File: config.mk
export PLATFORM = asap7
export DESIGN_NAME = maze_link_pipe
export DESIGN_NICKNAME = d
export VERILOG_FILES = /design/src/rtl/maze_pkg.sv /design/src/rtl/maze_irs_stage.sv /design/src/rtl/maze_link_pipe.sv
export SDC_FILE = /design/constraint.sdc
export NUM_CORES = 1
export LEC_CHECK = 0
export BUFFER_PORTS_ARGS = -buffer_cell BUFx2_ASAP7_75t_R
export CAP_MARGIN = 20
export CORE_ASPECT_RATIO = 1.75
export CORE_MARGIN = 1.2
export CORE_UTILIZATION = 45
export CORNER = TC
export DETAILED_ROUTE_END_ITERATION = 8
export PLACE_DENSITY = 0.67
export RECOVER_POWER = 100
export SLEW_MARGIN = 20
export SYNTH_ARGS = -nofsm -noshare
export SYNTH_HDL_FRONTEND = slang
export SYNTH_SLANG_ARGS = --single-unit
File: constraint.sdc
# times in ps, capacitances in fF
create_clock -name clk -period 730 [get_ports clk]
set_input_delay 73 -clock clk [delete_from_list [all_inputs] [get_ports clk]]
set_output_delay 73 -clock clk [all_outputs]
set_load 1 [all_outputs]
File: src/rtl/maze_pkg.sv
`default_nettype none
// +-----------------------------------------------------------------------+
// | maze_pkg : shared flit layout, link FSM states and node-match helper   |
// | Revision : 1.0                                                         |
// +-----------------------------------------------------------------------+
package maze_pkg;

    localparam int ID_W   = 6;
    localparam int QOS_W  = 2;
    localparam int TYPE_W = 2;
    localparam int DATA_W = 16;
    localparam int FLIT_W = QOS_W + TYPE_W + 2 * ID_W + DATA_W;

    typedef struct packed {
        logic [QOS_W-1:0]  qos;
        logic [TYPE_W-1:0] kind;
        logic [ID_W-1:0]   src;
        logic [ID_W-1:0]   tgt;
        logic [DATA_W-1:0] data;
    } flit_t;

    typedef enum logic [1:0] {
        ST_NORMAL = 2'd0,
        ST_FLUSH  = 2'd1,
        ST_FAULT  = 2'd2
    } link_state_e;

    function automatic logic flit_hits_node(input logic [ID_W-1:0] src,
                                            input logic [ID_W-1:0] tgt,
                                            input logic [ID_W-1:0] node);
        return (tgt == node) || (src == node);
    endfunction

endpackage
`default_nettype wire

File: src/rtl/maze_irs_stage.sv
`default_nettype none
// +-----------------------------------------------------------------------+
// | maze_irs_stage : one register slice that drops flits bound to/from a   |
// |                  faulted node on the way in                            |
// | Revision : 1.0                                                         |
// +-----------------------------------------------------------------------+
module maze_irs_stage
    import maze_pkg::*;
(
    input  logic            clk,
    input  logic            rst,
    input  logic            pg_en,
    input  logic [ID_W-1:0] pg_node,
    input  logic            in_vld,
    input  flit_t           in_flit,
    output logic            out_vld,
    output flit_t           out_flit,
    output logic            kill
);

    assign kill = in_vld & pg_en & flit_hits_node(in_flit.src, in_flit.tgt, pg_node);

    always_ff @(posedge clk) begin
        if (rst) begin
            out_vld <= 1'b0;
        end else begin
            out_vld <= in_vld & ~kill;
        end
    end

    // Payload is only captured alongside a valid; no reset needed.
    always_ff @(posedge clk) begin
        if (in_vld) begin
            out_flit <= in_flit;
        end
    end

endmodule
`default_nettype wire

File: src/rtl/maze_link_pipe.sv
`default_nettype none
// +-----------------------------------------------------------------------+
// | maze_link_pipe : multi-channel link delay pipe with fault-node kill,   |
// |                  per-channel drop counters and flush/fault tracking    |
// | Revision : 1.0                                                         |
// +-----------------------------------------------------------------------+
module maze_link_pipe
    import maze_pkg::*;
#(
    parameter int NUM_CH = 2,
    parameter int DEPTH  = 2,
    parameter int CNT_W  = 16
) (
    input  logic                         clk,
    input  logic                         rst,
    input  logic                         pg_en,
    input  logic [ID_W-1:0]              pg_node,
    input  logic                         cnt_clr,
    input  logic [NUM_CH-1:0]            in_vld,
    input  logic [NUM_CH-1:0][FLIT_W-1:0] in_flit,
    output logic [NUM_CH-1:0]            out_vld,
    output logic [NUM_CH-1:0][FLIT_W-1:0] out_flit,
    output logic [NUM_CH-1:0][CNT_W-1:0] drop_cnt,
    output logic                         link_busy,
    output logic                         flush_busy
);

    localparam int TMR_W  = (DEPTH > 1) ? $clog2(DEPTH) : 1;
    localparam int KILL_W = $clog2(DEPTH + 2);
    localparam int SUM_W  = CNT_W + KILL_W;
    localparam logic [TMR_W-1:0] TMR_LOAD = TMR_W'(DEPTH - 1);

    logic              stg_vld  [NUM_CH][DEPTH];
    logic              stg_kill [NUM_CH][DEPTH];
    flit_t             stg_flit [NUM_CH][DEPTH];
    logic [NUM_CH-1:0] tail_kill;
    logic [KILL_W-1:0] kill_sum [NUM_CH];
    logic [SUM_W-1:0]  cnt_sum  [NUM_CH];

    link_state_e       state, state_nxt;
    logic [TMR_W-1:0]  timer, timer_nxt;
    logic [ID_W-1:0]   cap_node, cap_node_nxt;

    generate
        for (genvar c = 0; c < NUM_CH; c++) begin : g_ch
            for (genvar s = 0; s < DEPTH; s++) begin : g_stage
                logic  src_vld;
                flit_t src_flit;
                if (s == 0) begin : g_entry
                    assign src_vld  = in_vld[c];
                    assign src_flit = in_flit[c];
                end else begin : g_link
                    assign src_vld  = stg_vld[c][s-1];
                    assign src_flit = stg_flit[c][s-1];
                end
                maze_irs_stage u_stage (
                    .clk      (clk),
                    .rst      (rst),
                    .pg_en    (pg_en),
                    .pg_node  (pg_node),
                    .in_vld   (src_vld),
                    .in_flit  (src_flit),
                    .out_vld  (stg_vld[c][s]),
                    .out_flit (stg_flit[c][s]),
                    .kill     (stg_kill[c][s])
                );
            end
            // Last slice is checked at the port so a faulted flit never shows out_vld.
            assign tail_kill[c] = stg_vld[c][DEPTH-1] & pg_en &
                                  flit_hits_node(stg_flit[c][DEPTH-1].src,
                                                 stg_flit[c][DEPTH-1].tgt, pg_node);
            assign out_vld[c]  = stg_vld[c][DEPTH-1] & ~tail_kill[c];
            assign out_flit[c] = stg_flit[c][DEPTH-1];
        end
    endgenerate

    always_comb begin
        link_busy = 1'b0;
        for (int c = 0; c < NUM_CH; c++) begin
            kill_sum[c] = KILL_W'(tail_kill[c]);
            for (int s = 0; s < DEPTH; s++) begin
                kill_sum[c] = kill_sum[c] + KILL_W'(stg_kill[c][s]);
                link_busy   = link_busy | stg_vld[c][s];
            end
            cnt_sum[c] = SUM_W'(drop_cnt[c]) + SUM_W'(kill_sum[c]);
        end
    end

    always_ff @(posedge clk) begin
        for (int c = 0; c < NUM_CH; c++) begin
            if (rst || cnt_clr) begin
                drop_cnt[c] <= '0;
            end else if (|cnt_sum[c][SUM_W-1:CNT_W]) begin
                drop_cnt[c] <= '1;
            end else begin
                drop_cnt[c] <= cnt_sum[c][CNT_W-1:0];
            end
        end
    end

    always_ff @(posedge clk) begin
        if (rst) begin
            state    <= ST_NORMAL;
            timer    <= '0;
            cap_node <= '0;
        end else begin
            state    <= state_nxt;
            timer    <= timer_nxt;
            cap_node <= cap_node_nxt;
        end
    end

    always_comb begin
        state_nxt    = state;
        timer_nxt    = timer;
        cap_node_nxt = cap_node;
        case (state)
            ST_NORMAL: begin
                if (pg_en) begin
                    state_nxt    = ST_FLUSH;
                    timer_nxt    = TMR_LOAD;
                    cap_node_nxt = pg_node;
                end
            end
            ST_FLUSH: begin
                if (!pg_en) begin
                    state_nxt = ST_NORMAL;
                end else if (timer == '0) begin
                    state_nxt = ST_FAULT;
                end else begin
                    timer_nxt = timer - TMR_W'(1);
                end
            end
            ST_FAULT: begin
                if (!pg_en) begin
                    state_nxt = ST_NORMAL;
                end else if (pg_node != cap_node) begin
                    state_nxt    = ST_FLUSH;
                    timer_nxt    = TMR_LOAD;
                    cap_node_nxt = pg_node;
                end
            end
            default: state_nxt = ST_NORMAL;
        endcase
    end

    assign flush_busy = (state == ST_FLUSH);

endmodule
`default_nettype wire

==> results list, run 1 <==
* # port buffers: roughly 180
* Final wirelength: 2350 um
- After clock tree synthesis, the setup repair step added 0 buffers.
- Dividing the synthesized area by the synthesized cell count gives 0.132 sq um.
* Wire length per cell after detailed routing: approximately 1.9 um
* Post-Syn Area: between 100 and 150 sq um
- The routed layout has roughly 7500 vias.
- Total half-perimeter wirelength after legalization and detailed placement: 1800 um
- TritonCTS built the clock tree.
- The worst setup path is launched from a flop.
- In this run the vertical extent of the chip is approximately 24 um.
* All-Layer GR Usage: 8.25%
* Total number of placement rows: 79
- For this run, the number of Yosys warnings is 1.
- On the final layout, the worst clock skew is 6.56 ps.
- The first detailed-routing pass ran for 4 iterations.
- Number of unique standard cell types used by synthesis: 39
* Maximum ir drop on the vdd rail: between 0.002 and 0.0025 V
- The final number of hold-violating endpoints is 0.
- Sum of M4 wire segment lengths after detailed routing: ~190 um
- Pin count of the biggest net entering global routing: 67
- After synthesis, the cell types taking the most area are DFFHQNx1 42%, XNOR2x2 10%, OA21x2 7.4%, NAND2x1 5.9%, AO21x1 5.1%.
- Maximum frequency from static timing analysis: about 1.6 GHz
* Endpoint class of the critical path: flop
* TritonCTS sink count: around 170
- Total grt overflow: 0
* Worst slew slack as a fraction of its limit: roughly 4.8%
- Maximum level of the CTS H-tree: 4
- Post-route cell area: around 140 sq um
* Clk slew on worst S/H paths: 13 ps
- Routability-driven placement finished with a final weighted congestion of around 0.53.
* Post-synthesis cell count: ~900
* Least-Margin Pin Slew: 305 ps
- The synthesized design devotes to its leading area cell type 42.4% of total area.
- Worst Path Arrival: ~700 ps
* Cell accounting for the most synthesized area: DFFHQNx1
- Total CTS buffers: 17
* Sw Ratio: a little under a quarter
- The first global-routing pass estimated 3650 um of wire.
* Worst-skew pair later-pin latency: about 79 ps
- In this run the deepest clock path goes through 2 buffers.
* Cell Pwr Density: approximately 5800 nW/um^2
- Once placement finished, the instance area stood at between 100 and 150 sq um.
- The die covers ~350 sq um.
- Mean number of vias per cell: between 6 and 7
* DRT M2 WL: just under 900 um
* Yosys reg bits: around 170
- Top Ports: about 180
- The tightest min-delay check is of the primary input to flop type.
- Final slew viol count: 0
- Combinational logic is responsible for around 16% of the overall power.
- Summed over all nets, wire length on M3 after detailed routing comes to about 1200 um.
* Residual antenna-violating net count after detailed routing: 0
- Number of remaining DRC errors: 0
- When the netlist entered floorplanning its net count stood at approximately 980.
- In this run the power spent charging and discharging nets is roughly 190 uW.
- RSZ-0062 raised after global routing: no
- Post-CTS Hold Buffers: 0
- Leakage: 122 nW
* Cts repair resizes: 0
- In this run, the clock network consumes roughly 42% of the power.
- Shortest period the worst path allows: 634 ps
- Area added between synthesis and finish: 18.0%
* Sequential element share of the synthesized area: a little over two fifths
* Die Wd: between 10 and 15 um
- The via count of the first global-routing pass came to ~7300.
- Class of the most critical setup path: flop to flop
- Share of total power in sequential cells: between 40% and 50%
* Initial Utilization: between 40 and 50%
* Placeable core region: ~260 sq um
- In the final timing run, aggregate negative setup slack is 0 ps.
- The repair_antennas step left the layout with diodes totalling 0.
- Final setup violating endpoints: 0
- Result of the run: complete, no violations
* Layout cell share with drive strength beyond 1: about two fifths
- Violation count after the first detailed-route iteration: roughly 120
* Worst path required time: a little under 800 ps
- Largest driver fanout on the critical path: 13
- In the final design database the tool counted 1130 nets.
* Count of maximum capacitance violations: 0
* Clock tree root buffer cell: BUFx8
- Share of the clock period used by the worst path after layout: between 80 and 90%
- Internal power: just over 600 uW
[synth_stat cells]
cell type,count
BUFx4f,2
OA211x2,12
NOR2x2,1
OR2x2,7
OR4x1,18
INVx1,138
OA21x2,86
XNOR2x1,18
OR3x1,20
XOR2x2,2
AOI22x1,1
FAx1,4
AND2x2,39
AOI21x1,5
OR3x2,3
AO22x2,1
BUFx2,36
AOI211x1,1
NAND2x1,80
AND3x1,20
OA31x2,1
AO32x1,1
INVx2,2
INVx3,1
AND2x4,1
NOR2x1,40
AND5x1,1
BUFx3,4
AND4x1,7
AO22x1,1
AO21x1,70
NOR3x1,1
BUFx12f,2
XNOR2x2,76
OR5x1,3
DFFHQNx1,173
BUFx6f,5
OAI21x1,11
AND3x2,4
[cells by family (layout without fill, tap and decap cells)]
| logic type | after synthesis | in the layout | synth area share [%] |
|---|---|---|---|
| xor gates and xnor gates | 96 | 96 | 13.2 |
| DFF | 173 | 173 | 42.4 |
| adders and majority gates | 4 | 4 | 0.687 |
| buffers and inverters | 190 | 355 | 8.99 |
| and+or+nand+nor | 245 | 245 | 18.7 |
| AOI/OAI and AO/OA | 190 | 190 | 16.1 |
[area by class of cell]
| type | count | area, sq um |
|---|---|---|
| timing repair buffer | 182 | 13.3 |
| sequential | 173 | 50.5 |
| inverter | 141 | 6.20 |
| clock inverter | 5 | 0.394 |
| multi-input combinational | 535 | 57.7 |
| fill | 1372 | 120 |
| tap | 158 | 4.61 |
| clock buffer | 27 | 7.67 |
[layout by cell type, fill, tap and decap left out, drive strengths merged, types with 2 or more instances in the layout]
| cell type | synthesis | final |
|---|---|---|
| INV | 141 | 146 |
| AND3 | 24 | 24 |
| AND2 | 40 | 40 |
| OA21 | 86 | 86 |
| DFFHQN | 173 | 173 |
| BUF | 49 | 209 |
| XOR2 | 2 | 2 |
| AO21 | 70 | 70 |
| OA211 | 12 | 12 |
| OAI21 | 11 | 11 |
| XNOR2 | 94 | 94 |
| NAND2 | 80 | 80 |
| NOR2 | 41 | 41 |
| OR3 | 23 | 23 |
| OR4 | 18 | 18 |
| OR5 | 3 | 3 |
| AND4 | 7 | 7 |
| AOI21 | 5 | 5 |
| FA | 4 | 4 |
| AO22 | 2 | 2 |
| OR2 | 7 | 7 |
[routing by layer]
metal  share of wire [%]  vias to the layer above  track usage (%)
M1                     -                     3108                -
M6                     0                        0                0
M3                    50                      333             17.4
M7                     0                        -                0
M2                    37                     3976             16.3
M5                   5.1                        0             3.62
M4                   8.1                       89             3.03
[registers in the layout, indices dropped and copies added (netlist names)]
signal                         count
g_ch.g_stage.u_stage.out_flit    128
drop_cnt                          32
cap_node                           6
g_ch.g_stage.u_stage.out_vld       4
state                              2
timer                              1
[critical path, stage by stage (launching register included)]
cell      delay, ps
DFFHQNx1         62
XNOR2x2          41
OR4x1            38
OR3x1            33
NAND2x1          24
NAND2x1          11
OR2x2            26
FAx1             94
OAI21x1          30
FAx1             45
NAND2x1          21
OR3x1            48
OR2x2            38
NOR2x1           47
OR4x1            29
AND3x2           28
[through the flow]
| stage | setup WS, ps | util (%) | total power, mW | hold slack [ps] | cells |
|---|---|---|---|---|---|
| after global placement | 29.1 | 50.9 | 0.479 | 55.9 | 1189 |
| after CTS | 95.7 | 54.0 | 0.821 | 11.8 | 1221 |
| after detailed placement | 24.9 | 50.9 | 0.480 | 56.2 | 1189 |
| after floorplan | 94.0 | - | 0.444 | 54.1 | 898 |
| after global routing | 72.0 | 53.9 | 0.837 | 11.3 | 1221 |
| final | 95.6 | 53.9 | 0.815 | 15.3 | 1221 |
[path summary, 6_finish.rpt]
| kind | start | endpoint | slack [ps] | cells after the start |
|---|---|---|---|---|
| hold / removal | in_flit[3] | g_ch[0].g_stage[0].u_stage.out_flit[3]$_DFFE_PP_ | 15 | 2 |
| setup / recovery | g_ch[0].g_stage[1].u_stage.out_flit[27]$_DFFE_PP_ | drop_cnt[11]$_SDFF_PP0_ | 96 | 15 |
| setup reg to reg | g_ch[0].g_stage[1].u_stage.out_flit[27]$_DFFE_PP_ | drop_cnt[11]$_SDFF_PP0_ | 96 | 15 |
| hold reg to reg | drop_cnt[31]$_SDFF_PP0_ | drop_cnt[31]$_SDFF_PP0_ | 57 | 1 |
[power groups by stage]
stage	clock [mW]	sequential (mW)	combinational, mW
2_1_floorplan	0	0.342	0.102
3_3_place_gp	0	0.346	0.134
3_5_place_dp	0	0.346	0.135
4_1_cts	0.347	0.339	0.135
5_1_grt	0.356	0.340	0.141
6_report	0.343	0.338	0.134
Note: power is estimated with default switching activity, not from simulation.
==> run 2, diff against run 1 <==
- REMOVE_ABC_BUFFERS: not set -> 1
- clock period: 730 -> 710 ps (I/O delays scaled with it)
==> run 2 against run 1 <==
The run now ends with max-slew violations unresolved. Wire length fell by 1.9%. Worst hold slack lost 3.6 ps. Via count is 0.29% higher. Largest power group is now registers. Worst setup slack got worse by 16 ps.
==> results list, run 2 (synthesized netlist as in run 1, its figures left out) <==
- Clock tree root buffer cell: BUFx8
- The startpoint identified for the worst register-to-register timing path is g_ch[1].g_stage[1].u_stage.out_flit[25]$_DFFE_PP_.
- Registers are responsible for 42.0% of the overall power.
* Chain of cells forming the critical path: XNOR2x2 -> OR4x1 -> OR3x1 -> NAND2x1 -> NAND2x1 -> OR2x2 -> FAx1 -> AND3x1 -> NAND2x1 -> FAx1 -> INVx1 -> OR5x1 -> OR3x1 -> NOR2x1 -> OR5x1 -> OA211x2
- Entering global routing, the biggest net connects 67 pins.
- Most frequent CP cell: NAND2x1
* Top Ports: 176
- In this run the static leakage power is 121 nW.
- Diodes inserted: 0
- Once the floorplan was initialized, standard cells occupied a little under half of the core.
* Clk slew on worst S/H paths: 14 ps
- # placed instances: roughly 1200
* Total number of vias: around 7500
- In the finished design, the share of the clock period the worst path needs comes to between 80% and 90%.
- Residual antenna-violating net count after detailed routing: 0
* Portion of total power attributed to combinational logic: between 10% and 20%
* Violation count after the first detailed-route iteration: approximately 140
- From bottom edge to top edge, the die measures approximately 24 um.
- Setup repair after global routing left no endpoint under its margin.
* Worst Path Arrival: roughly 690 ps
- The run finished, with violations left.
* Die Wd: ~15 um
- Total grt overflow: 0
* Largest driver fanout on the critical path: 13
- CTS built an H-tree with a depth of 4.
* Worst min path class: primary input to flop
- Fin nets: approximately 1100
- The register with the most flip-flops in the layout has 128 of them.
* Top library cells by usage in the layout, fill and taps aside: 182 x BUFx2, 172 x DFFHQNx1, 139 x INVx1
- Compared with the post-synthesis result, the final layout area differs by 18.7%.
- The worst-case IR drop observed on VDD is 0.00228 V.
- For the finished layout, the period the worst path requires is approximately 630 ps.
- Total CTS buffers: 17
- Sw Ratio: 25.3%
- TritonCTS built the clock tree.
* TritonCTS sink count: 173
- The initialized floorplan defines between 70 and 80 standard-cell rows.
- The core region is between 200 and 300 sq um.
* Total negative setup slack: 0 ps
- Layout cell share with drive strength beyond 1: between 40% and 50%
* All-Layer GR Usage: between 8 and 9%
* Class of the most critical setup path: flop to flop
* Startpoint class of the critical path: flop
- The checks that failed: max-slew violations.
- The number of setup buffers added after CTS is 0.
- The critical path starts at g_ch[1].g_stage[1].u_stage.out_flit[25]$_DFFE_PP_.
- The first global-routing pass estimated around 3600 um of wire.
- Max stage delay on crit path: roughly 67 ps
- Number of remaining DRC errors: 0
- In this run the critical register-to-register path is captured at drop_cnt[29]$_SDFF_PP0_.
- The longest clock path from root to sink contains 2 buffers.
- Routability Congestion: around 0.54
- The clock network accounts for roughly two fifths of the total power.
* Mean number of vias per cell: between 6 and 7
- Least-Margin Pin Slew: ~330 ps
* Number of global-route vias before repair: 7444
* # port buffers: 175
* Depth of the worst register-to-register path: 16
- The path with the worst hold slack has its endpoint at g_ch[0].g_stage[0].u_stage.out_flit[2]$_DFFE_PP_.
* Hold Crit Start: in_flit[2]
* Count of maximum capacitance violations: 0
* Worst slew slack as a fraction of its limit: -3.51%
- The final number of hold-violating endpoints was 0.
* Maximum frequency from static timing analysis: around 1.6 GHz
- Internal reg-to-reg setup slack: around 79 ps
- In this run, post-CTS repair resized a total of 0 instances.
- Setup violations remaining at the end of the flow were counted as 0.
- Die outline area: about 350 sq um
- The worst setup path is captured at a flop.
* Hold Crit Depth: 2
* Leading registers by flop count: g_ch.g_stage.u_stage.out_flit (128), drop_cnt (32), cap_node (6)
* Post-CTS Hold Buffers: 0
* Detailed-routing iteration count for the pre-antenna-repair pass: 3
- Detailed placement finished with a half-perimeter wire length of 1760 um.
- Internal power: between 600 and 700 uW
* Final wirelength: about 2300 um
- On the critical path, the stage with the largest delay is an instance of DFFHQNx1.
* Final slew viol count: 31
- Data on the critical path is required at its endpoint by slightly below 800 ps.
- Leaving out fill and tap cells, the most frequent cell in the layout is BUFx2.
- Between clock sinks in the finished design, the worst skew comes to approximately 6.4 ps.
- In this run the power density over the cells is 5860 nW/um^2.
- The layout has between 1000 and 1500 filler cells.
- g_ch.g_stage.u_stage.out_flit holds more flip-flops than any other register.
- For this run, the number of standard cells in the final layout without fillers is roughly 1200.
* Wire length per cell after detailed routing: roughly 1.9 um
- Worst-skew pair later-pin latency: roughly 79 ps
- P_sw: about 210 uW
[run 2: worst max-delay path: cells and delay by family (launching register included)]
kind	cells	cell delay [ps]
AOI/OAI and AO/OA	1	25
DFF	1	67
adders and majority gates	2	87
and+or+nand+nor	11	375
buffers and inverters	1	14
xor gates and xnor gates	1	43
[run 2: worst max path at each step]
| stage | endpoint | slack, ps |
|---|---|---|
| 6_report | drop_cnt[29]$_SDFF_PP0_ | 79 |
| 5_1_grt | drop_cnt[29]$_SDFF_PP0_ | 55 |
| 4_1_cts | drop_cnt[11]$_SDFF_PP0_ | 83 |
| 3_5_place_dp | drop_cnt[11]$_SDFF_PP0_ | 6 |
| 3_3_place_gp | drop_cnt[11]$_SDFF_PP0_ | 18 |
| 2_1_floorplan | drop_cnt[29]$_SDFF_PP0_ | 26 |
[run 2: power by group through the flow]
stage | clock, mW | combinational [mW] | sequential [mW]
after floorplan | 0 | 0.0938 | 0.354
after global placement | 0 | 0.138 | 0.355
after detailed placement | 0 | 0.139 | 0.355
after CTS | 0.347 | 0.140 | 0.348
after global routing | 0.356 | 0.146 | 0.349
final | 0.342 | 0.138 | 0.348
[run 2: final cells by class]
class,instances,area [sq um],share of cell area (%)
multi-input combinational,535,57.7,40.9
clock buffer,23,6.78,4.80
tap,158,4.61,3.26
timing repair buffer,184,13.5,9.53
sequential,173,50.5,35.7
inverter,141,6.20,4.39
clock inverter,9,2.01,1.43
[run 2: routing by layer]
metal  up-vias  track usage (%)  routed length [um]
M2        3970             15.1                 797
M3         329             17.3                1170
M4         117             3.25                 193
M5           2             4.15                 145
M6           0                0                   0
M7           -                0                   0
M1        3110                -                   -
[run 2: through the flow]
step / instance area, sq um / hold slack [ps] / setup slack (ps) / power [mW] / util (%)
2_1_floorplan: 114 / 54.1 / 25.8 / 0.448 / -
3_3_place_gp: 132 / 56.5 / 17.6 / 0.493 / 50.9
3_5_place_dp: 133 / 56.9 / 5.61 / 0.495 / 51.0
4_1_cts: 142 / 7.27 / 82.9 / 0.835 / 54.4
5_1_grt: 141 / 6.31 / 54.9 / 0.851 / 54.2
6_report: 141 / 11.8 / 79.1 / 0.828 / 54.2
==> run 3, diff against run 2 <==
- GPL_TIMING_DRIVEN: not set -> 0
==> run 3 against run 2 <==
The run now ends clean. Worst setup slack got worse by 14 ps. Via count fell by 0.94%. Critical endpoint is now drop_cnt[11]$_SDFF_PP0_. Total power rose by 1.5%. Sequential share of layout area rose by 0.26 points. Fmax fell by 2.2%.
==> results list, run 3 (synthesized netlist as in run 1, its figures left out) <==
* Layout cell share with drive strength beyond 1: 41.5%
- Pre-CTS WS: -13.8 ps
- Routability-driven placement finished with a final weighted congestion of 0.550.
* Total half-perimeter wirelength after legalization and detailed placement: 1670 um
- In the layout the commonest cells are 180 x BUFx2, 173 x DFFHQNx1, 140 x INVx1.
- The largest registers in the layout are g_ch.g_stage.u_stage.out_flit (128), drop_cnt (32), cap_node (6).
- Portion of total power attributed to combinational logic: ~16%
* Internal power: approximately 640 uW
* Total number of vias: 7457
- Buffers inserted to repair hold after CTS numbered 0.
- The detail route stage leaves a number of antenna-violating nets equal to 0.
- Power spread over the standard cell area amounts to 6000 nW/um^2.
* Die Wd: 14.7 um
* Detailed-routing iteration count for the pre-antenna-repair pass: 4
* Startpoint class of the critical path: primary input
- Class of the most critical setup path: primary input to flop
- Of all nets on the critical path, the largest fanout is 14.
- The final number of hold-violating endpoints is 0.
* Result of the run: complete, no violations
- At the worst endpoint, the arrival time is 703 ps.
* Worst path required time: ~770 ps
- After layout, the worst setup slack is between 60 and 70 ps.
- Diodes inserted: 0
* Final wirelength: approximately 2200 um
- Y dimension of the die: ~24 um
* Endpoint class of the critical path: flop
- Setup repair after global routing left no endpoint under its margin.
- Worst slew slack as a fraction of its limit: slightly above 7%
- From synthesis to final layout, the design area changed by 17.8%.
- In the routed design, unresolved DRC markers number 0.
* Internal reg-to-reg setup slack: 71 ps
- Share of the clock period used by the worst path after layout: between 90% and 100%
- Worst-skew pair later-pin latency: 83 ps
* Fin nets: roughly 1100
- Worst-case hold slack: between 10 and 15 ps
* # port buffers: roughly 180
- The clock drives approximately 170 sinks.
* All-Layer GR Usage: roughly 8%
- Sw Ratio: approximately a quarter
- IR analysis of the VDD net gives a maximum drop of ~0.0019 V.
- Once the clock tree was built, the resizer swapped 0 gates to a different size.
- Maximum level of the CTS H-tree: 4
* Top Ports: between 150 and 200
- The clock arrives with approximately 10 ps of skew.
- Critical path buffer and inverter count: 1
* Final setup violating endpoints: 0
* Max stage delay on crit path: ~100 ps
- The final-report max-slew violation count was 0.
- The tree is rooted in a BUFx8.
* P_sw: between 200 and 250 uW
- Measured on the finished design, the core utilization comes to a little over half.
* Violation count after the first detailed-route iteration: about 150
* Most frequent CP cell: NAND2x1
- After detailed routing, the average wire length per cell comes to between 1.5 and 2 um.
- Clk slew on worst S/H paths: 15 ps
* Placeable core region: 260 sq um
- Setup bufs post-CTS: 0
- Clock tree from TritonCTS: built
- Clock tree synthesis inserted a total of 17 buffers.
* Total power: ~840 uW
- Most common cell after layout, fill and taps aside: BUFx2
* Largest register by flop count: g_ch.g_stage.u_stage.out_flit
* Mean number of vias per cell: ~6
- Maximum clock path buffer count: 2
- Maximum frequency from static timing analysis: roughly 1.6 GHz
* Number of global-route vias before repair: 7377
* Clock power share: a little over two fifths
- Total number of placement rows: between 70 and 80
* Count of maximum capacitance violations: 0
* Chain of cells forming the critical path: BUFx2 -> XNOR2x2 -> OR4x1 -> OR3x1 -> NAND2x1 -> NAND2x1 -> OR2x2 -> FAx1 -> OAI21x1 -> FAx1 -> NAND2x1 -> OR3x1 -> OR2x2 -> NOR2x1 -> OR4x1 -> AND3x2
- Worst min path class: primary input to flop
* Die outline area: 351 sq um
- Share of total power in sequential cells: roughly 41%
* Least-Margin Pin Slew: ~300 ps
- Initial Utilization: roughly 46%
- Shortest period the worst path allows: approximately 650 ps
* Cell with the largest stage delay on the worst path: FAx1
- The kind of cell with the highest combined delay along the critical path is simple AND/OR/NAND/NOR gates.
- Pin count of the biggest net entering global routing: between 60 and 70
- The analysis attributes to cell leakage a power of 121 nW.
- Flip-flop count of the largest register after layout: roughly 130
- Total grt overflow: 0
- Global-route wire length before repair: between 3000 and 4000 um
-- run 3: cell types whose count changed in the layout (fill, tap and decap cells not counted), moves of 2 or more --
cell          delta
CKINVDCx5p33     -5
BUFx3            -3
INVx5            +3
BUFx2            -2
INVx6            -2
-- run 3: cell type report --
class	instances	area, sq um
Clock buffer	26	7.54
Clock inverter	6	0.627
Fill cell	1457	120
Inverter	141	6.18
Multi-Input combinational cell	535	57.7
Sequential cell	173	50.4
Tap cell	158	4.61
Timing Repair Buffer	179	13.0
-- run 3: layer usage --
| layer | vias up | part of all wire, % | GRT usage, % | wire length, um |
|---|---|---|---|---|
| M3 | 315 | 48 | 16.0 | 1060 |
| M4 | 124 | 8.5 | 3.38 | 187 |
| M5 | 6 | 7.9 | 4.41 | 175 |
| M2 | 3916 | 36 | 15.2 | 788 |
| M6 | 0 | 0 | 0 | 0 |
| M1 | 3096 | - | - | - |
| M7 | - | 0 | 0 | 0 |
-- run 3: worst paths after layout --
check | depth (start not counted) | to | start
setup reg to reg | 16 | drop_cnt[29]$_SDFF_PP0_ | g_ch[1].g_stage[1].u_stage.out_flit[24]$_DFFE_PP_
hold reg to reg | 1 | drop_cnt[31]$_SDFF_PP0_ | drop_cnt[31]$_SDFF_PP0_
setup / recovery | 16 | drop_cnt[11]$_SDFF_PP0_ | pg_node[5]
hold / removal | 2 | g_ch[0].g_stage[0].u_stage.out_flit[28]$_DFFE_PP_ | in_flit[28]
-- run 3: metrics by stage --
step                cell area [sq um]  std cells  TNS, ps
floorplan                         114        849        0
global placement                  132       1182     -530
detailed placement                133       1186    -29.9
CTS                               141       1218        0
global route                      140       1218        0
finish                            140       1218        0
-- run 3: worst reg2reg max path, delay by kind of cell (launching register included) --
| kind | cells | stage delay (ps) |
|---|---|---|
| buffers and inverters | 1 | 15 |
| AOI/OAI and AO/OA | 1 | 26 |
| DFF | 1 | 64 |
| adders and majority gates | 2 | 92 |
| and+or+nand+nor | 11 | 383 |
| xor gates and xnor gates | 1 | 42 |
-- run 3: power groups by stage --
stage / clock, mW / sequential, mW / combinational (mW)
after floorplan: 0 / 0.354 / 0.0938
after global placement: 0 / 0.356 / 0.137
after detailed placement: 0 / 0.355 / 0.138
after CTS: 0.362 / 0.348 / 0.139
after global routing: 0.370 / 0.349 / 0.144
final: 0.357 / 0.347 / 0.136
